===== src/rtl/reg_file_sb.sv =====
// Parametrised register file with two registered read ports, one write-back
// port, write-to-read bypass and a per-register busy scoreboard.
module reg_file_sb #(
    parameter int unsigned DATA_W  = 8,
    parameter int unsigned ADDR_W  = 4,
    parameter bit          R0_ZERO = 1'b0
) (
    input  logic              clk,
    input  logic              reset,
    input  logic              rd_en,
    input  logic [ADDR_W-1:0] ra_addr,
    input  logic [ADDR_W-1:0] rb_addr,
    output logic [DATA_W-1:0] ra_data,
    output logic [DATA_W-1:0] rb_data,
    output logic              ra_busy,
    output logic              rb_busy,
    input  logic              alloc_en,
    input  logic [ADDR_W-1:0] alloc_addr,
    input  logic              wr_en,
    input  logic [ADDR_W-1:0] wr_addr,
    input  logic [DATA_W-1:0] wr_data,
    output logic              alloc_err,
    output logic              wb_err,
    output logic [ADDR_W:0]   busy_cnt
);

    localparam int unsigned DEPTH = 2 ** ADDR_W;

    logic [DATA_W-1:0] rf_q [DEPTH];
    logic [DEPTH-1:0]  busy_q, busy_d;
    logic [DATA_W-1:0] ra_data_q, ra_data_d, rb_data_q, rb_data_d;
    logic              ra_busy_q, ra_busy_d, rb_busy_q, rb_busy_d;
    logic              alloc_err_q, alloc_err_d, wb_err_q, wb_err_d;
    logic [ADDR_W:0]   busy_cnt_q, busy_cnt_d;

    logic wr_ok, alloc_ok;
    logic ra_zero, rb_zero;

    always_comb begin
        wr_ok    = wr_en    && !(R0_ZERO && (wr_addr    == '0));
        alloc_ok = alloc_en && !(R0_ZERO && (alloc_addr == '0));
        ra_zero  = R0_ZERO && (ra_addr == '0);
        rb_zero  = R0_ZERO && (rb_addr == '0);
    end

    // Alloc is applied after write-back so a same-cycle alloc keeps the entry busy.
    always_comb begin
        busy_d = busy_q;
        if (wr_ok)
            busy_d[wr_addr] = 1'b0;
        if (alloc_ok)
            busy_d[alloc_addr] = 1'b1;
    end

    always_comb begin
        busy_cnt_d = '0;
        for (int unsigned i = 0; i < DEPTH; i++)
            busy_cnt_d = busy_cnt_d + (ADDR_W+1)'(busy_d[i]);
    end

    always_comb begin
        alloc_err_d = alloc_ok && busy_q[alloc_addr];
        wb_err_d    = wr_ok && !busy_q[wr_addr];
    end

    always_comb begin
        ra_data_d = ra_data_q;
        rb_data_d = rb_data_q;
        ra_busy_d = ra_busy_q;
        rb_busy_d = rb_busy_q;
        if (rd_en) begin
            if (ra_zero)
                ra_data_d = '0;
            else if (wr_ok && (wr_addr == ra_addr))
                ra_data_d = wr_data;
            else
                ra_data_d = rf_q[ra_addr];

            if (rb_zero)
                rb_data_d = '0;
            else if (wr_ok && (wr_addr == rb_addr))
                rb_data_d = wr_data;
            else
                rb_data_d = rf_q[rb_addr];

            ra_busy_d = busy_d[ra_addr] && !ra_zero;
            rb_busy_d = busy_d[rb_addr] && !rb_zero;
        end
    end

    always_ff @(posedge clk) begin
        if (reset) begin
            for (int unsigned i = 0; i < DEPTH; i++)
                rf_q[i] <= '0;
            busy_q      <= '0;
            ra_data_q   <= '0;
            rb_data_q   <= '0;
            ra_busy_q   <= 1'b0;
            rb_busy_q   <= 1'b0;
            alloc_err_q <= 1'b0;
            wb_err_q    <= 1'b0;
            busy_cnt_q  <= '0;
        end else begin
            if (wr_ok)
                rf_q[wr_addr] <= wr_data;
            busy_q      <= busy_d;
            ra_data_q   <= ra_data_d;
            rb_data_q   <= rb_data_d;
            ra_busy_q   <= ra_busy_d;
            rb_busy_q   <= rb_busy_d;
            alloc_err_q <= alloc_err_d;
            wb_err_q    <= wb_err_d;
            busy_cnt_q  <= busy_cnt_d;
        end
    end

    assign ra_data   = ra_data_q;
    assign rb_data   = rb_data_q;
    assign ra_busy   = ra_busy_q;
    assign rb_busy   = rb_busy_q;
    assign alloc_err = alloc_err_q;
    assign wb_err    = wb_err_q;
    assign busy_cnt  = busy_cnt_q;

endmodule


===== config.mk =====
export PLATFORM = asap7
export DESIGN_NAME = reg_file_sb
export DESIGN_NICKNAME = d
export VERILOG_FILES = /design/src/rtl/reg_file_sb.sv
export SDC_FILE = /design/constraint.sdc
export NUM_CORES = 1
export LEC_CHECK = 0
export BUFFER_PORTS_ARGS = -buffer_cell BUFx3_ASAP7_75t_R
export CORE_UTILIZATION = 55
export CORNER = WC
export DETAILED_ROUTE_END_ITERATION = 10
export HOLD_SLACK_MARGIN = 12.0
export MAX_ROUTING_LAYER = M5
export PLACE_DENSITY_LB_ADDON = 0.12
export SYNTH_ARGS = -nofsm -noshare
export SYNTH_HDL_FRONTEND = slang
export SYNTH_SLANG_ARGS = --single-unit

===== constraint.sdc =====
# times in ps, capacitances in fF
create_clock -name clk -period 1550 [get_ports clk]
set_input_delay 77.5 -clock clk [delete_from_list [all_inputs] [get_ports clk]]
set_output_delay 77.5 -clock clk [all_outputs]
set_load 2 [all_outputs]

Yosys cells after proc, flatten, opt, wreduce, memory -nomap -nowiden. Memory sizes are Yosys's and may differ from the RTL's. A register that Yosys moved wholly into a read port is not among the register bits. Index checks and enable logic that the tools add are counted.

Register bits after elaboration: 25. Bits in writable memories: 128. Input bits: 29. Output and inout bits: 25. Word-level logic and storage cells: 59. Memories kept: 1.

Add/sub/neg operators: 15. Order comparisons: 6. Muxes and demuxes: 22. Bitwise gates (word level): 3. Reduce and logical (&&, ||, !) cells: 6.

Memories: rf_q (depth 16, bits a word 8, rd ports 2, clocked after memory_dff 2, wr ports 16, RTL line 29) `logic [DATA_W-1:0] rf_q [DEPTH];`.

Operators with widths (number): $add A5 B1 Y5 (11); $mux W16 (2); $lt A4 B5 Y1 const B (4); $and A16 B16 Y16 (1); $bmux W1 S4 (4); $not A16 Y16 (1); $or A16 B16 Y16 (1); $mux W1 (12); $demux W1 S4 (2); $ge A4 B1 Y1 const B (2); $mux W8 (1); $reduce_or A8 Y1 (1); $add A4 B1 Y5 (1); $add A3 B1 Y4 (1); $logic_and A1 B1 Y1 (4); $mux W4 (1); $add A2 B1 Y3 (1); $add A1 B1 Y2 (1); $logic_not A1 Y1 (1).

Longest topological paths before layout. Gate-level depths: netlist of run 1.

Depth in word-level cells: 24. Gate-level depth with buffers: 19. Gate-level depth less buffers: 17.

Worst setup path after synthesis of run 1. Ideal clock, no wire load.

Path type: input port to flip-flop. Start point: input wr_addr[2]. End point: register busy_cnt_q[3], in the netlist busy_cnt[3]. Library setup time: 28.3 ps. Arrival: 952.9 ps. Required time: 1521.7 ps. Slack: 568.8 ps. Stages: 19. Path buffers: 3. Path through: BUFx4f OR2x2 OR4x1 BUFx2 AO32x1 BUFx2 FAx1 INVx1 FAx1 INVx1 FAx1 INVx1 FAx1 INVx1 AND2x2 FAx1 AO21x1 XOR2x2 OA21x2.

Longest elaborated chain between the ends: 24. Elaborated cells on any way between the ends: 25. Classes of those cells: add/sub (15); order compare (2); mux (4); bitwise (3); reduce/logical (1).

Ends and longest elaborated chain: from (decl) (RTL line 20) `input logic [ADDR_W-1:0] wr_addr,`; $lt A4 B5 Y1 (implied by the code) / $ge A4 B1 Y1 (equally long branches) (RTL line 50) `busy_d[wr_addr] = 1'b0;`; $logic_and A1 B1 Y1 (implied by the code) (RTL line 50); $mux W1 (implied by the code) (RTL line 50); $demux W1 S4 * (RTL line 50); $not A16 Y16 (no line) *; $and A16 B16 Y16 (no line) *; $mux W16 * (RTL line 49) `if (wr_ok)`; $or A16 B16 Y16 (no line); $mux W16 * (RTL line 51) `if (alloc_ok)`; via busy_d[1] (RTL line 30) `logic [DEPTH-1:0] busy_q, busy_d;`; $add A1 B1 Y2 * (RTL line 58) `busy_cnt_d = busy_cnt_d + (ADDR_W+1)'(busy_d[i]);`; $add A2 B1 Y3 * (RTL line 58); $add A3 B1 Y4 * (RTL line 58); $add A4 B1 Y5 * (RTL line 58); $add A5 B1 Y5 * (11 in a row) (RTL line 58); to (signal assigned) (RTL line 113) `busy_cnt_q <= busy_cnt_d;`; to (decl) (RTL line 34) `logic [ADDR_W:0] busy_cnt_q, busy_cnt_d;`.

The timed path passes the listed nets; every way through them passes the cells marked *. A chain may end at the register's enable or synchronous reset.

Worst setup path in the final report of run 1.
Start point: input wr_addr[0]. End point: register busy_cnt_q[3], in the netlist busy_cnt[3].

Longest elaborated chain between the ends: 24. Elaborated cells on any way between the ends: 25. Classes of those cells: add/sub (15); order compare (2); mux (4); bitwise (3); reduce/logical (1).

Ends and longest elaborated chain (RTL line): $lt A4 B5 Y1 (implied by the code) / $ge A4 B1 Y1 (equally long branches) (50); $logic_and A1 B1 Y1 (implied by the code) (50); $mux W1 (implied by the code) (50); $demux W1 S4 * (50); $not A16 Y16 (no line) *; $and A16 B16 Y16 (no line) *; $mux W16 * (49); $or A16 B16 Y16 (no line); $mux W16 * (51); $add A1 B1 Y2 (58); $add A2 B1 Y3 (58); $add A3 B1 Y4 (58); $add A4 B1 Y5 (58); $add A5 B1 Y5 (10 in a row) (58); $add A5 B1 Y5 * (58).

Mark *: on every way between the ends. The rest lies on a longest branch, timed or not.

==> results of run 1 <==
-- logic make-up (layout without fill, tap and decap cells) --
logic type      after synthesis  in the layout  share of synthesized area (%)
buf+inv                     406            237                           15.5
flops                       169            169                           28.8
compound gates              383            383                           27.5
simple gates                491            491                           25.8
xor+xnor                     12             12                           1.13
fa+ha+maj                    10             10                           1.19
-- cells in the final DEF, fill, tap and decap left out, types with 3 or more instances in the layout --
cell type,instances
FAx1_ASAP7_75t_R,10
OA21x2_ASAP7_75t_R,38
OR3x1_ASAP7_75t_R,93
BUFx2_ASAP7_75t_R,13
AO21x1_ASAP7_75t_R,19
BUFx24_ASAP7_75t_R,3
AND2x2_ASAP7_75t_R,18
OR5x1_ASAP7_75t_R,4
AND3x1_ASAP7_75t_R,42
NAND2x1_ASAP7_75t_R,252
AND5x1_ASAP7_75t_R,7
OR2x2_ASAP7_75t_R,25
BUFx10_ASAP7_75t_R,18
INVx3_ASAP7_75t_R,4
DFFHQNx1_ASAP7_75t_R,169
XOR2x2_ASAP7_75t_R,9
NOR2x1_ASAP7_75t_R,33
BUFx3_ASAP7_75t_R,52
OA211x2_ASAP7_75t_R,281
AOI21x1_ASAP7_75t_R,3
XNOR2x2_ASAP7_75t_R,3
INVx1_ASAP7_75t_R,135
OA31x2_ASAP7_75t_R,25
OA221x2_ASAP7_75t_R,4
BUFx5_ASAP7_75t_R,4
OR4x1_ASAP7_75t_R,8
OA33x2_ASAP7_75t_R,4
-- critical path, stage by stage --
cell	delay [ps]
BUFx3_ASAP7_75t_R	69
INVx1_ASAP7_75t_R	78
OR4x1_ASAP7_75t_R	148
AO32x1_ASAP7_75t_R	95
INVx1_ASAP7_75t_R	29
FAx1_ASAP7_75t_R	90
FAx1_ASAP7_75t_R	109
INVx1_ASAP7_75t_R	34
FAx1_ASAP7_75t_R	64
INVx1_ASAP7_75t_R	26
FAx1_ASAP7_75t_R	92
INVx1_ASAP7_75t_R	25
AND2x2_ASAP7_75t_R	35
FAx1_ASAP7_75t_R	38
AO21x1_ASAP7_75t_R	45
XOR2x2_ASAP7_75t_R	50
OA21x2_ASAP7_75t_R	30
-- synth_stat cells, types with 2 or more instances --
cell type             number
AND5x1_ASAP7_75t_R         7
OA21x2_ASAP7_75t_R        38
AO21x1_ASAP7_75t_R        19
OAI22x1_ASAP7_75t_R        2
OR5x1_ASAP7_75t_R          4
AOI221x1_ASAP7_75t_R       2
NAND2x2_ASAP7_75t_R        2
NAND3x1_ASAP7_75t_R        2
DFFHQNx1_ASAP7_75t_R     169
FAx1_ASAP7_75t_R          10
AOI21x1_ASAP7_75t_R        3
BUFx3_ASAP7_75t_R          9
BUFx6f_ASAP7_75t_R         9
INVx1_ASAP7_75t_R        136
NAND2x1_ASAP7_75t_R      252
OR2x2_ASAP7_75t_R         25
OA31x2_ASAP7_75t_R        25
AO32x1_ASAP7_75t_R         2
AND3x1_ASAP7_75t_R        42
OR3x1_ASAP7_75t_R         93
XOR2x2_ASAP7_75t_R         9
XNOR2x2_ASAP7_75t_R        3
OR4x1_ASAP7_75t_R          8
INVx2_ASAP7_75t_R          2
NOR2x1_ASAP7_75t_R        33
AND2x2_ASAP7_75t_R        18
AND4x1_ASAP7_75t_R         2
OA211x2_ASAP7_75t_R      281
AND5x2_ASAP7_75t_R         2
OA33x2_ASAP7_75t_R         4
AOI211x1_ASAP7_75t_R       2
OA221x2_ASAP7_75t_R        4
BUFx2_ASAP7_75t_R        249
-- per-stage QoR --
| step | setup WS, ps | total power, mW | instance area [sq um] | util (%) |
|---|---|---|---|---|
| global route | 469 | 0.263 | 166 | 54.8 |
| floorplan | 569 | 0.156 | 171 | - |
| detailed placement | 387 | 0.161 | 160 | 52.7 |
| finish | 508 | 0.257 | 166 | 54.8 |
| global placement | 400 | 0.161 | 160 | 52.7 |
| CTS | 516 | 0.257 | 166 | 54.8 |
-- metal layers --
metal	vias up	routed length, um	global-route usage (%)
M7	-	0	-
M6	0	0	-
M5	0	84	2.46
M4	76	387	2.70
M3	790	1920	25.0
M2	6786	1560	29.5
M1	4555	-	-
-- area by class of cell --
type | count | area (sq um)
clock inverters | 6 | 0.496
multi-input cells | 896 | 95.2
clock buffers | 26 | 5.47
well taps | 128 | 3.73
flip-flops and latches | 169 | 49.3
fillers | 1623 | 137
repair buffers | 67 | 5.82
inverters | 138 | 6.11
-- power by group --
| group | switching, mW | internal, mW | total (mW) |
|---|---|---|---|
| sequential | 0.00227 | 0.106 | 0.109 |
| clock | 0.0397 | 0.0592 | 0.0990 |
| combinational | 0.0250 | 0.0223 | 0.0489 |
-- what timing repair did --
item,4_1_cts,5_1_grt
gates resized for setup,0,0
hold buffers,4,0
setup buffers,0,0
endpoints found under the hold margin,7,0
-- worst min path at each step --
stage          slack [ps]                    start                       end  cells after the start
2_1_floorplan         107  ra_data[0]$_SDFFE_PP0P_   ra_data[0]$_SDFFE_PP0P_                      2
3_3_place_gp          109  rb_data[0]$_SDFFE_PP0P_   rb_data[0]$_SDFFE_PP0P_                      2
3_5_place_dp          109  rb_data[4]$_SDFFE_PP0P_   rb_data[4]$_SDFFE_PP0P_                      2
4_1_cts                24               wr_data[0]  rf_q[7][0]$_SDFFCE_PN0P_                      2
5_1_grt                19               wr_data[0]  rf_q[7][0]$_SDFFCE_PN0P_                      2
6_report               26               wr_data[0]  rf_q[4][0]$_SDFFCE_PN0P_                      2
-- flip-flops by register name, indices dropped and copies added (netlist names) --
register and cells:
rb_data 8, alloc_err 1, rf_q 128, ra_data 8, wb_err 1, rb_busy 1, busy_q 16, busy_cnt 5
ra_busy 1
==> metrics.md, run 1 <==
| Metric | Value |
|---|---|
| Worst rel slew slack | `14.6%` |
| Average routed wire per standard cell | `2.76 um` |
| Total count of max-transition violations in the final report | `0` |
| Proportion of synthesized chip area in sequential cells | `28.8%` |
| Final non-filler cell total | `1430` |
| CTS H-tree lvls | `4` |
| Layout overhead on the synthesized area | `-2.81%` |
| Portion of the clock cycle consumed by the worst path in the final layout | `67.2%` |
| Buffers added on ports | `53` |
| Max IR drop VDD | `600 uV` |
| Pin count of the biggest net entering global routing | `120` |
| Final routed wirelength across all metal layers | `3950 um` |
| Drc violations | `0` |
| Crit path to | `busy_cnt[3]$_SDFF_PP0_` |
| Buffer levels on the longest clock path | `2` |
| Max-cap violations | `0` |
| Net count after synthesis | `1510` |
| Capture instance of the worst register-to-register path | `busy_cnt[3]$_SDFF_PP0_` |
| Vias in the first global route | `10600` |
| DP HPWL | `2590 um` |
| Post-layout net count | `1328` |
| Final Hold Fails | `0` |
| Transition at the pin with the smallest max-transition slack | `273 ps` |
| Detailed-route via count | `12200` |
| Setup Crit Path Kind | `primary input to flop` |
| Number of DRC markers in iteration 0 | `338` |
| Start point of the critical path | `wr_addr[0]` |
| GRT Residual Overflow | `0` |
| Die area | `385 sq um` |
| First-pass GRT wire length | `5890 um` |
| Cell leakage power | `2080 nW` |
| Final weighted congestion in routability-driven placement | `0.703` |
| Power density cells | `1550 mW/mm^2` |
| GRT Total Usage | `16.0%` |
| Top cell type by total area after synthesis | `DFFHQNx1_ASAP7_75t_R` |
| Unrepaired setup endpoints after global routing | `no` |
| Register bit total from synthesis | `169` |
| CTS tree | `built` |
| Cell Area, Synth | `171 sq um` |
| I/O pin total | `54` |
| Post-Route Setup TNS | `0 ps` |
| Top cell type's share of synthesized area | `28.8%` |
| Nature of the critical path startpoint | `primary input` |
| Insertion delay to the later sink of the worst-skew pair | `129 ps` |
| Synth Warn # | `1` |
| Antenna Cells | `0` |
| Master cell of the clock root buffer | `BUFx4_ASAP7_75t_R` |
| Cells taking the most area after synthesis | `DFFHQNx1_ASAP7_75t_R (29%), OA211x2_ASAP7_75t_R (19%), NAND2x1_ASAP7_75t_R (13%), BUFx2_ASAP7_75t_R (11%), OR3x1_ASAP7_75t_R (4.8%)` |
| Endpoint class of the critical path | `flop` |
| Max Clock Skew | `8.93 ps` |
| Depth of the worst register-to-register path | `15` |
| Arrival @ worst endpoint | `1139 ps` |
| Path category of the worst min-delay check | `primary input to flop` |
| Floorplan die height | `19.6 um` |
| Number of optimization iterations in the first detailed-route pass | `4` |
| Row Count | `64` |
| Worst Hold Margin | `26.4 ps` |
| Core footprint | `303 sq um` |
| Count of different cell masters after synthesis | `36` |
| TritonCTS buffer count | `17` |
| Share of flip-flops with an asynchronous set or reset after synthesis | `0%` |
| # placed instances | `1394` |
| Width of the die | `19.6 um` |
| Synthesized netlist cell count | `1471` |
| Slack of the worst reg-to-reg path | `661 ps` |
| Time the final worst path needs with I/O delays and setup | `1042 ps` |
| Achievable Freq | `960 MHz` |
| Fraction of final layout cells with drive strength greater than 1 | `39.4%` |
| Synth Area per Inst | `0.116 sq um` |
| Initial core utilization | `56.4%` |
| Post-route ant nets | `0` |
| Clock transition at the registers of the reported paths | `25 ps` |
| Required time of the critical path | `1648 ps` |
| Main synth FF type | `DFFHQNx1_ASAP7_75t_R` |
| Worst R2R Start | `busy_q[1]$_SDFF_PP0_` |
| Result of the run | `complete, no violations` |
| Final setup fails | `0` |
| Largest fanout on the critical path | `30` |
| Clock net sink count | `169` |
| Post-DR vias/cell | `8.54` |
Power figures use the tool's default switching activity.
==> run 2, diff against run 1 <==
--- a/config.mk
+++ b/config.mk
@@ -5,6 +5,7 @@
 export SDC_FILE = /design/constraint.sdc
 export NUM_CORES = 1
 export LEC_CHECK = 0
+export ABC_AREA = 1
 export BUFFER_PORTS_ARGS = -buffer_cell BUFx3_ASAP7_75t_R
 export CORE_UTILIZATION = 55
 export CORNER = WC
==> constraint.sdc (replaced) <==
# times in ps, capacitances in fF
create_clock -name clk -period 880 [get_ports clk]
set_input_delay 44 -clock clk [delete_from_list [all_inputs] [get_ports clk]]
set_output_delay 44 -clock clk [all_outputs]
set_load 2 [all_outputs]
==> run 2 against run 1 <==
  * Sequential share of layout area grew 0.14 points
  * Highest routed layer unchanged
  * Worst setup slack lost 450 ps
  * Area after synthesis decreased by 11%
  * Global-route usage rose by 2.5 points
  * Worst hold slack worse by 10 ps
  * Sequential power is 72% higher
  * Clock skew grew 1.0 ps
  * Flip-flop and latch count stayed put
  * Final cell count grew 3.6%
==> metrics.md, run 2 <==
| Metric | Value |
|---|---|
| Result of the run | `complete, no violations` |
| Depth of the worst register-to-register path | `17 (+2)` |
| CTS H-tree lvls | `4 (unchanged)` |
| Row Count | `61 (-4.7%)` |
| Top cell types by occurrence after synthesis | `AO21x1_ASAP7_75t_R (315), INVx1_ASAP7_75t_R (210), DFFHQNx1_ASAP7_75t_R (169)` |
| Number of DRC markers in iteration 0 | `303 (-10%)` |
| Clock transition at the registers of the reported paths | `28 ps (+3 ps)` |
| Core footprint | `273 sq um (-10%)` |
| Slack of the worst reg-to-reg path | `56 ps (-606 ps)` |
| Power density cells | `2640 mW/mm^2 (+70%)` |
| Post-DR vias/cell | `8.02 (-6.0%)` |
| Final setup fails | `0 (unchanged)` |
| Max Clock Skew | `9.93 ps (+0.997 ps)` |
| Combined area of the multi-input logic cells | `84.4 sq um (-11%)` |
| Routed length on M2 | `1530 um (-1.9%)` |
| Cell Area, Synth | `152 sq um (-11%)` |
| Total count of max-transition violations in the final report | `0 (unchanged)` |
| Nature of the critical path startpoint | `flop` |
| Filler Cell Count | `1473 (-9.2%)` |
| Floorplan die height | `18.6 um (-5.1%)` |
| Clock net sink count | `169 (unchanged)` |
| Main synth FF type | `DFFHQNx1_ASAP7_75t_R` |
| Buffers added on ports | `53 (unchanged)` |
| Vias in the first global route | `10400 (-2.4%)` |
| Endpoint class of the critical path | `flop` |
| Achievable Freq | `1210 MHz` |
| Top cell type's share of synthesized area | `32.4% (+3.6 points)` |
| Register bit total from synthesis | `169 (unchanged)` |
| TritonCTS buffer count | `17 (unchanged)` |
| Detailed-route via count | `11900 (-2.6%)` |
| Required time of the critical path | `1001 ps (-646 ps)` |
| Master cell of the clock root buffer | `BUFx4_ASAP7_75t_R` |
| Synth Warn # | `1 (unchanged)` |
| Worst rel slew slack | `16.1% (+1.4 points)` |
| Top cell type by total area after synthesis | `DFFHQNx1_ASAP7_75t_R` |
| Largest reg by FF count | `rf_q` |
| Synth Area per Inst | `0.118 sq um (+1.9%)` |
| Area taken by flip-flops and latches | `49.3 sq um (unchanged)` |
| Final Hold Fails | `0 (unchanged)` |
| Drc violations | `0 (unchanged)` |
| First-pass GRT wire length | `6040 um (+2.4%)` |
| Fraction of final layout cells with drive strength greater than 1 | `17.9% (-21 points)` |
| Commonest non-fill, non-tap cells in the layout | `AO21x1_ASAP7_75t_R (315), INVx1_ASAP7_75t_R (208), DFFHQNx1_ASAP7_75t_R (169), AO22x1_ASAP7_75t_R (138), AOI21x1_ASAP7_75t_R (89)` |
| Final core area utilization | `60.5% (+5.8 points)` |
| Cell area after layout | `165 sq um (-0.47%)` |
| GRT Residual Overflow | `0 (unchanged)` |
| Unrepaired setup endpoints after global routing | `no` |
| Cell leakage power | `1920 nW (-8.1%)` |
| Net count after synthesis | `1322 (-12%)` |
| Final routed wirelength across all metal layers | `4050 um (+2.4%)` |
| Max IR drop VDD | `1560 uV (+160%)` |
| Post-route ant nets | `0 (unchanged)` |
| M4 WL post-DR | `571 um (+48%)` |
| Insertion delay to the later sink of the worst-skew pair | `131 ps (+2 ps)` |
| Initial core utilization | `55.6% (-0.72 points)` |
| Top Layer Used | `M5` |
| Final weighted congestion in routability-driven placement | `0.679 (-3.5%)` |
| Number of optimization iterations in the first detailed-route pass | `4 (unchanged)` |
| I/O pin total | `54 (unchanged)` |
| CTS tree | `built` |
| Max reg flops | `128 (unchanged)` |
| Worst setup slack before clock tree synthesis | `-12.5 ps (-399 ps)` |
| Post-layout net count | `1386 (+4.4%)` |
| Proportion of synthesized chip area in sequential cells | `32.4% (+3.6 points)` |
| Die area | `347 sq um (-10%)` |
| Registers with the most flip-flops | `rf_q: 128 flops, busy_q: 16 flops` |
| Leading cell type by number of instances after synthesis | `AO21x1_ASAP7_75t_R` |
| Layout overhead on the synthesized area | `8.83%` |
| Placed inst area | `155 sq um (-3.2%)` |
| Worst Hold Path Cells | `6 (+4)` |
| Antenna Cells | `0 (unchanged)` |
| Width of the die | `18.6 um (-5.1%)` |
| GRT Total Usage | `18.5% (+2.5 points)` |
| Average routed wire per standard cell | `2.73 um (-1.2%)` |
| Buffer levels on the longest clock path | `2 (unchanged)` |
| Portion of the clock cycle consumed by the worst path in the final layout | `93.7%` |
| Arrival @ worst endpoint | `946 ps (-194 ps)` |
| Time the final worst path needs with I/O delays and setup | `824 ps` |
| Max-cap violations | `0 (unchanged)` |
| Transition at the pin with the smallest max-transition slack | `269 ps (-4.62 ps)` |
| Routed M3 length | `1890 um (-1.4%)` |
| Cells taking the most area after synthesis | `DFFHQNx1_ASAP7_75t_R (32%), AO21x1_ASAP7_75t_R (18%), AO22x1_ASAP7_75t_R (12%), AOI21x1_ASAP7_75t_R (6.8%), INVx1_ASAP7_75t_R (6.0%)` |
| Synthesized netlist cell count | `1283 (-13%)` |
| Number of instances resized during post-cts repair | `0 (unchanged)` |
| DP HPWL | `2650 um (+2.3%)` |
| Crit path setup slack, layout | `55.7 ps (-453 ps)` |
| Most common cell after layout, fill and taps aside | `AO21x1_ASAP7_75t_R` |
| Largest fanout on the critical path | `3 (-90%)` |
| Share of flip-flops with an asynchronous set or reset after synthesis | `0% (unchanged)` |
| Pin count of the biggest net entering global routing | `58 (-52%)` |
| Count of different cell masters after synthesis | `36 (unchanged)` |
| Path category of the worst min-delay check | `primary input to flop` |
| Setup Crit Path Kind | `flop to flop` |
[run 2: cell types whose count changed after synthesis, moves of 88 or more]
cell	before	now
OR3x1_ASAP7_75t_R	93	5
OA211x2_ASAP7_75t_R	281	0
NAND2x1_ASAP7_75t_R	252	28
BUFx2_ASAP7_75t_R	249	67
AO22x1_ASAP7_75t_R	0	138
AO21x1_ASAP7_75t_R	19	315
[run 2: area by class of cell]
class / count / share of cell area (%)
multi-input combinational: 802 / 51.1
inverter: 216 / 5.83
tap: 122 / 2.15
clock buffer: 19 / 2.37
timing repair buffer: 141 / 6.72
clock inverter: 13 / 2.05
sequential: 169 / 29.8
[run 2: path summary, 6_finish.rpt]
kind | start | to
worst min register to register | ra_data[0]$_SDFFE_PP0P_ | ra_data[0]$_SDFFE_PP0P_
worst min-delay path | alloc_addr[3] | alloc_err$_SDFF_PP0_
worst max register to register | busy_q[0]$_SDFF_PP0_ | busy_cnt[3]$_SDFF_PP0_
worst max-delay path | busy_q[0]$_SDFF_PP0_ | busy_cnt[3]$_SDFF_PP0_
[run 2: critical path, cell delays in order (launching register included)]
cell and delay (ps):
DFFHQNx1_ASAP7_75t_R 76, INVx1_ASAP7_75t_R 28, NAND2x1_ASAP7_75t_R 26, NAND2x1_ASAP7_75t_R 35, FAx1_ASAP7_75t_R 89, INVx1_ASAP7_75t_R 29
FAx1_ASAP7_75t_R 94, INVx1_ASAP7_75t_R 32, FAx1_ASAP7_75t_R 68, INVx1_ASAP7_75t_R 29, FAx1_ASAP7_75t_R 55, BUFx2_ASAP7_75t_R 45
NOR2x2_ASAP7_75t_R 22, FAx1_ASAP7_75t_R 48, NOR2x1_ASAP7_75t_R 40, XNOR2x1_ASAP7_75t_R 37, AO21x1_ASAP7_75t_R 33, AND2x2_ASAP7_75t_R 28
[run 2: report_power, final]
part           switching, mW  internal [mW]
Combinational         0.0466         0.0341
Sequential           0.00246          0.185
Clock                 0.0828         0.0833
Total                  0.132          0.302
[run 2: cells by family (layout without fill, tap and decap cells)]
kind of cell    after synthesis  after routing  synth area share, %
fa+ha+maj                    10             10                 1.34
xor+xnor                     12             12                 1.31
compound gates              627            627                 43.5
flops                       169            169                 32.4
buf+inv                     312            389                 12.1
simple gates                153            153                 9.33
[run 2: layer usage]
metal	GRT usage, %	vias up
M7	-	-
M2	35.6	6375
M6	-	0
M4	3.86	67
M3	27.7	960
M5	2.02	0
M1	-	4490
[run 2: what timing repair did]
item                                    in CTS  in global routing
hold buffers                                45                  0
endpoints found under the hold margin      148                  0
endpoints found under the setup margin       0                  0
setup buffers                                0                  0
[run 2: per-stage QoR]
step | hold slack (ps) | cells | power, mW | setup TNS (ps)
after CTS | 12.8 | 1482 | 0.435 | 0
after floorplan | 55.4 | 1283 | 0.258 | -10.8
after detailed placement | 98.1 | 1405 | 0.273 | -17.3
after global routing | 14.6 | 1482 | 0.446 | 0
after global placement | 97.7 | 1405 | 0.272 | 0
final | 16.1 | 1482 | 0.436 | 0
